File: src/rtl/agc_gain_ctrl.sv
// Closed-loop AGC gain stage: integrates (target - level) into a clamped gain
// register and applies that gain to the sample stream with rounding and saturation.
module agc_gain_ctrl #(
    parameter int DWIDTH    = 27,
    parameter int LWIDTH    = 48,
    parameter int GWIDTH    = 18,
    parameter int GAIN_INIT = 4096,
    parameter int GAIN_MIN  = 1,
    parameter int GAIN_MAX  = 262143,
    parameter int WARMUP    = 16
) (
    input  logic                     clk,
    input  logic                     rst,
    input  logic signed [LWIDTH-1:0] Level_In,
    input  logic                     Level_Valid,
    input  logic        [DWIDTH-1:0] Target_Level,
    input  logic        [4:0]        Step_Shift,
    input  logic                     Freeze,
    input  logic signed [DWIDTH-1:0] Sample_In,
    input  logic                     Sample_Valid,
    output logic signed [DWIDTH-1:0] Sample_Out,
    output logic                     Valid_Out,
    output logic        [GWIDTH-1:0] Gain_Out,
    output logic                     Gain_Clamped
);

    localparam int LVL_SHIFT = 14;           // Q(.,32) level -> Q(.,18)
    localparam int ERR_SHIFT = 6;            // Q(.,18) error -> Q(.,12) gain step
    localparam int GFRAC     = 12;
    localparam int EWIDTH    = DWIDTH + 1;
    localparam int SWIDTH    = EWIDTH + 2;
    localparam int PWIDTH    = DWIDTH + GWIDTH;
    localparam int CWIDTH    = $clog2(WARMUP + 1);

    localparam logic signed [SWIDTH-1:0] SUM_MAX   = SWIDTH'(GAIN_MAX);
    localparam logic signed [SWIDTH-1:0] SUM_MIN   = SWIDTH'(GAIN_MIN);
    localparam logic signed [PWIDTH:0]   OUT_MAX   = (PWIDTH+1)'(2**(DWIDTH-1) - 1);
    localparam logic signed [PWIDTH:0]   OUT_MIN   = (PWIDTH+1)'(-(2**(DWIDTH-1)));
    localparam logic signed [PWIDTH:0]   RND_HALF  = (PWIDTH+1)'(2**(GFRAC-1));

    typedef enum logic [1:0] {IDLE, TRACK, HOLD} state_t;

    state_t                    state;
    logic [CWIDTH-1:0]         warm_cnt;

    logic signed [LWIDTH-1:0]  lvl_shift;
    logic        [DWIDTH-1:0]  lvl_sat;
    logic        [DWIDTH-1:0]  lvl_q;
    logic signed [EWIDTH-1:0]  err_q;
    logic signed [EWIDTH-1:0]  delta;
    logic signed [SWIDTH-1:0]  sum;
    logic        [GWIDTH-1:0]  gain_next;
    logic                      clamp_next;
    logic                      lvl_v1;
    logic                      lvl_v2;

    logic signed [DWIDTH-1:0]  s1_sample;
    logic        [GWIDTH-1:0]  s1_gain;
    logic signed [PWIDTH-1:0]  s2_prod;
    logic signed [PWIDTH:0]    rnd_sum;
    logic signed [PWIDTH:0]    rnd_shift;
    logic signed [DWIDTH-1:0]  out_sat;
    logic                      smp_v1;
    logic                      smp_v2;

    // NOTE: every always_comb output is assigned a default first so no latch can be inferred.
    always_comb begin
        lvl_shift = Level_In >>> LVL_SHIFT;
        lvl_sat   = lvl_shift[DWIDTH-1:0];
        if (lvl_shift[LWIDTH-1]) begin
            lvl_sat = '0;
        end else if (|lvl_shift[LWIDTH-2:DWIDTH]) begin
            lvl_sat = '1;
        end
    end

    always_comb begin
        delta      = err_q >>> (ERR_SHIFT + Step_Shift);
        sum        = $signed({{(SWIDTH-GWIDTH){1'b0}}, Gain_Out}) + SWIDTH'(delta);
        gain_next  = sum[GWIDTH-1:0];
        clamp_next = 1'b0;
        if (sum > SUM_MAX) begin
            gain_next  = GWIDTH'(GAIN_MAX);
            clamp_next = 1'b1;
        end else if (sum < SUM_MIN) begin
            gain_next  = GWIDTH'(GAIN_MIN);
            clamp_next = 1'b1;
        end
    end

    always_comb begin
        rnd_sum   = (PWIDTH+1)'(s2_prod) + RND_HALF;
        rnd_shift = rnd_sum >>> GFRAC;
        out_sat   = rnd_shift[DWIDTH-1:0];
        if (rnd_shift > OUT_MAX) begin
            out_sat = OUT_MAX[DWIDTH-1:0];
        end else if (rnd_shift < OUT_MIN) begin
            out_sat = OUT_MIN[DWIDTH-1:0];
        end
    end

    // NOTE: datapath registers carry no reset; the valid bits alone flush the pipeline.
    always_ff @(posedge clk) begin
        if (Level_Valid) begin
            lvl_q <= lvl_sat;
        end
        if (lvl_v1) begin
            err_q <= $signed({1'b0, Target_Level}) - $signed({1'b0, lvl_q});
        end
        if (Sample_Valid) begin
            s1_sample <= Sample_In;
            s1_gain   <= Gain_Out;
        end
        if (smp_v1) begin
            s2_prod <= PWIDTH'(s1_sample) * PWIDTH'($signed({1'b0, s1_gain}));
        end
    end

    // Freeze kills level updates already in L1/L2 so none survive a HOLD period.
    always_ff @(posedge clk) begin
        if (rst) begin
            lvl_v1     <= 1'b0;
            lvl_v2     <= 1'b0;
            smp_v1     <= 1'b0;
            smp_v2     <= 1'b0;
            Valid_Out  <= 1'b0;
            Sample_Out <= '0;
        end else begin
            lvl_v1    <= Level_Valid & ~Freeze;
            lvl_v2    <= lvl_v1 & ~Freeze;
            smp_v1    <= Sample_Valid;
            smp_v2    <= smp_v1;
            Valid_Out <= smp_v2;
            if (smp_v2) begin
                Sample_Out <= out_sat;
            end
        end
    end

    always_ff @(posedge clk) begin
        if (rst) begin
            state        <= IDLE;
            warm_cnt     <= '0;
            Gain_Out     <= GWIDTH'(GAIN_INIT);
            Gain_Clamped <= 1'b0;
        end else begin
            unique case (state)
                IDLE: begin
                    if (lvl_v2) begin
                        warm_cnt <= warm_cnt + 1'b1;
                        if (warm_cnt == CWIDTH'(WARMUP - 1)) begin
                            state <= Freeze ? HOLD : TRACK;
                        end
                    end
                end
                TRACK: begin
                    if (lvl_v2) begin
                        Gain_Out     <= gain_next;
                        Gain_Clamped <= clamp_next;
                    end
                    if (Freeze) begin
                        state <= HOLD;
                    end
                end
                HOLD: begin
                    if (!Freeze) begin
                        state <= TRACK;
                    end
                end
                default: state <= IDLE;
            endcase
        end
    end

endmodule
File: config.mk
export PLATFORM = asap7
export DESIGN_NAME = agc_gain_ctrl
export DESIGN_NICKNAME = d
export VERILOG_FILES = /design/src/rtl/agc_gain_ctrl.sv
export SDC_FILE = /design/constraint.sdc
export NUM_CORES = 2
export LEC_CHECK = 0
export BUFFER_PORTS_ARGS = -buffer_cell BUFx2_ASAP7_75t_R
export CORE_ASPECT_RATIO = 1.2
export CORE_MARGIN = 2
export CORE_UTILIZATION = 30
export CORNER = TC
export CTS_CLUSTER_SIZE = 16
export DETAILED_ROUTE_END_ITERATION = 10
export HOLD_SLACK_MARGIN = 3.0
export MAX_ROUTING_LAYER = M5
export PLACE_DENSITY = 0.57
export SLEW_MARGIN = 20
export SYNTH_ARGS = -nofsm -noshare
export SYNTH_HDL_FRONTEND = slang
export SYNTH_SLANG_ARGS = --single-unit
File: constraint.sdc
# times in ps, capacitances in fF
create_clock -name clk -period 1105 [get_ports clk]
set_input_delay 55.25 -clock clk [delete_from_list [all_inputs] [get_ports clk]]
set_output_delay 55.25 -clock clk [all_outputs]
set_load 2 [all_outputs]
==> impl_metrics.sql <==
INSERT INTO impl_metrics (metric_group, metric, value, unit) VALUES
('route', 'vias', '29010', ''),
('worst_setup_path', 'crit_path_max_fanout', '14', ''),
('timing', 'layout_min_cycle_time', '1033', 'ps'),
('timing', 'worst_pin_slew', '239.3', 'ps'),
('timing', 'setup_repair_after_global_routing_missed_its_margin', 'false', ''),
('placed_design', 'hpwlAfterDp', '7.957', 'mm'),
('timing', 'hold_violations', '0', ''),
('timing', 'setup_tns', '0', 'ps'),
('clocking', 'cts-buffers-inserted', '17', ''),
('placed_design', 'gp_routability_congestion', '0.6410', ''),
('timing', 'fin_worst_skew', '9.508', 'ps'),
('synth', 'ys.flop_type', 'DFFHQNx1', ''),
('route', 'wl_m4', '959', 'um'),
('clocking', 'cts_resized', '0', ''),
('clocking', 'cts.sinks', '192', ''),
('route', 'drt_pre_antenna_iters', '4', ''),
('timing', 'finalCritPeriodShare', '93.52', '%'),
('global_route', 'grt_start_max_net_pins', '56', ''),
('flow_run', 'maxCapViolCount', '0', ''),
('route', 'wire_per_inst', '2.162', 'um'),
('status', 'result_of_the_run', 'completed', ''),
('clocking', 'post_cts.repair.setup_buffers', '0', ''),
('global_route', 'grt.overflow.total', '0', ''),
('placed_design', 'placement.io_buffers', '144', ''),
('synth', 'syn-mean-instance-area', '0.1104', 'um^2'),
('synth', 'synth.lib_cells_used.distinct', '44', ''),
('route', 'drc_errors', '0', ''),
('worst_setup_path', 'timing.critical_path.arrival', '1113', 'ps'),
('die', 'floorplan.initialDensity', '30.29', '%'),
('synth', 'syn_area', '426.9', 'um^2'),
('final_layout', 'insertedDiodeCount', '0', ''),
('synth', 'post_synth_main_area_contributors', 'FAx1 21%, DFFHQNx1 13%, NOR2x1 10%, INVx1 9.7%, XNOR2x2 7.1%', ''),
('worst_setup_path', 'path_class', 'reg -> reg', ''),
('timing', 'slew-limit-headroom', '25.23', '%'),
('route', 'total_wire_length_after_detailed_routing', '9.381', 'mm'),
('die', 'placement_rows', '152', ''),
('die', 'ioPinCount', '159', ''),
('die', 'core_region_area', '1409', 'um^2'),
('route', 'route.layer.m2.wl', '3.516', 'mm'),
('worst_setup_path', 'cp_data_required_time', '1185', 'ps'),
('clocking', 'cts_tree', 'done', ''),
('synth', 'synthMostInstantiatedCell', 'INVx1', ''),
('clocking', 'clk_path_buf_depth', '2', ''),
('die', 'floorplan.die.width', '38.44', 'um'),
('synth', 'synthesis.yosys.warnings', '1', ''),
('worst_setup_path', 'crit_path_start_kind', 'flip-flop', ''),
('pwr', 'cellPowerDensity', '9233', 'nW/um^2'),
('clocking', 'clkSlewWorstSetupHoldPaths', '16', 'ps'),
('final_layout', 'layout.nets', '4499', ''),
('pwr', 'leakage', '338.6', 'nW'),
('synth', 'ys_async_sr_fraction', '0', '%'),
('die', 'die_h', '45.32', 'um'),
('synth', 'netlist_instances', '3867', ''),
('timing', 'setup_viol_count_final', '0', ''),
('clocking', 'htreeDepth', '4', ''),
('global_route', 'global_route.usage.total', '8.562', '%'),
('final_layout', 'final.fill_count', '6794', ''),
('die', 'dieArea', '1742', 'um^2'),
('route', 'post_drt_via_cell_ratio', '6.685', ''),
('final_layout', 'post-route-util', '32.01', '%'),
('synth', 'ys_ff_latch', '192', ''),
('route', 'ant_nets', '0', ''),
('clocking', 'ctsRootBufferMaster', 'BUFx8', ''),
('worst_setup_path', 'worstSetupEndpointType', 'flip-flop', ''),
('final_layout', 'area_delta_synth_final', '5.680', '%'),
('synth', 'synth_top_area_share', '21.09', '%'),
('hold_path', 'hold_path.class', 'in -> reg', ''),
('synth', 'synth_commonest_cells', '942 x INVx1, 500 x NOR2x1, 441 x FAx1', ''),
('final_layout', 'share_of_post_route_cells_with_drive_strength_above_1', '31.52', '%'),
('synth', 'synth_top_area_cell', 'FAx1', ''),
('clocking', 'clock_latency', '91', 'ps'),
('route', 'wl_m3', '4.817', 'mm'),
('timing', 'top_achievable_clock_speed', '967.7', 'MHz'),
('route', 'detail_route.iter0.violations', '683', ''),
('global_route', 'grt_pass1_wl', '14.79', 'mm'),
('pwr', 'vdd.ir_drop.worst', '0.005668', 'V'),
('synth', 'synthesis.nets', '4420', ''),
('synth', 'synth_seq_area_share', '13.12', '%'),
('global_route', 'first_global_vias', '27970', ''),
('timing', 'timing_max_transition_violations_final', '0', '');
[layout by cell type (no fill, tap or decap), types with 3 or more instances in the layout]
cell type    n
OR5x1       14
NAND3x1     12
INVx6        5
AND2x2     103
MAJx2       95
AOI211x1     9
AO211x2      6
AND3x1      58
AOI21x1     18
NAND2x1    138
BUFx3       62
FAx1       441
DFFHQNx1   190
BUFx6f      10
NOR2x1     500
OA31x2      13
OR3x1       99
OR2x2      147
AO31x2       9
AO21x1     175
INVx8        3
OA22x2       6
OA21x2     145
BUFx16f     16
XOR2x2      86
AO32x1       5
OAI21x1     32
AO221x1     25
OR4x1       24
NOR3x1      11
AND4x1      11
XNOR2x2    188
BUFx2      192
OA211x2    144
INVx1      942
INVx3        3
[per-layer routing]
layer  part of all wire (%)  GRT usage, %  vias up
M7                        0             -        -
M6                        0             -        0
M5                     0.94        0.8245        0
M4                       10         2.243       63
M3                       51         14.09     1220
M2                       37         14.60    16730
M1                        -             -    11000
[final cells by class]
| cell class | instances | area [um^2] | share of cell area, % |
|---|---|---|---|
| multi-input cells | 2526 | 314.3 | 69.67 |
| flip-flops and latches | 192 | 56.02 | 12.42 |
| inverters | 945 | 41.47 | 9.191 |
| repair buffers | 264 | 21.01 | 4.657 |
| well taps | 381 | 11.11 | 2.463 |
| clock buffers | 20 | 5.613 | 1.244 |
| clock inverters | 12 | 1.618 | 0.3587 |
[path summary, 6_finish.rpt]
path                      start       endpoint  slack [ps]  cells after the start
setup reg to reg   s1_sample[2]    s2_prod[37]          72                     19
hold / removal    Sample_In[25]  s1_sample[25]          17                      3
setup / recovery   s1_sample[2]    s2_prod[37]          72                     19
hold reg to reg     s2_prod[21]    s2_prod[21]          60                      1
[critical path, cell delays in order, from the launching register on]
cell and delay (ps):
DFFHQNx1 119, NOR2x1 40, XNOR2x2 38, FAx1 108
OR2x2 51, NOR2x1 17, FAx1 69, XOR2x2 49
FAx1 112, INVx1 40, OR3x1 25, AO211x2 33
AOI211x1 25, AOI211x1 41, OA31x2 50, AOI211x1 28
OA31x2 33, OA211x2 45, OR5x1 47, OA211x2 36
[report_power, final]
part / switching (mW) / internal, mW / total (mW)
Combinational: 1.86 / 1.76 / 3.62
Sequential: 0.0516 / 0.282 / 0.334
Clock: 0.0988 / 0.115 / 0.214
[per-stage QoR]
stage | hold slack (ps) | worst slack (ps) | total power [mW] | area, um^2 | instances
floorplan | 57.18 | 131.9 | 3.657 | 426.9 | 3867
global placement | 60.42 | 85.63 | 3.954 | 440.1 | 4258
detailed placement | 60.95 | 78.33 | 3.976 | 440.1 | 4258
CTS | 3.886 | 71.17 | 4.192 | 450.8 | 4337
global route | 10.20 | 28.49 | 4.364 | 451.1 | 4340
finish | 17.36 | 71.58 | 4.166 | 451.1 | 4340
[timing repair]
item	4_1_cts	5_1_grt
endpoints found under the hold margin	31	1
endpoints found under the setup margin	0	0
hold buffers	47	1
[state kept, by name, summed over array words and instances (netlist names)]
signal        cells
state             2
smp_v1            1
s1_sample        27
smp_v2            1
Sample_Out       27
s1_gain          18
Gain_Clamped      1
warm_cnt          5
s2_prod          34
Valid_Out         1
Gain_Out         18
lvl_v2            1
err_q            28
lvl_q            27
lvl_v1            1
[cells by family (layout without fill, tap and decap cells)]
family                     after synthesis  in the layout  share of synthesized area [%]
xor gates and xnor gates               274            274                          10.29
AOI/OAI and AO/OA                      596            596                          15.74
DFF                                    192            192                          13.12
and+or+nand+nor                       1120           1120                          23.59
buffers and inverters                 1149           1241                          13.26
adders and majority gates              536            536                          24.01
(Power assumes the default switching activity.)
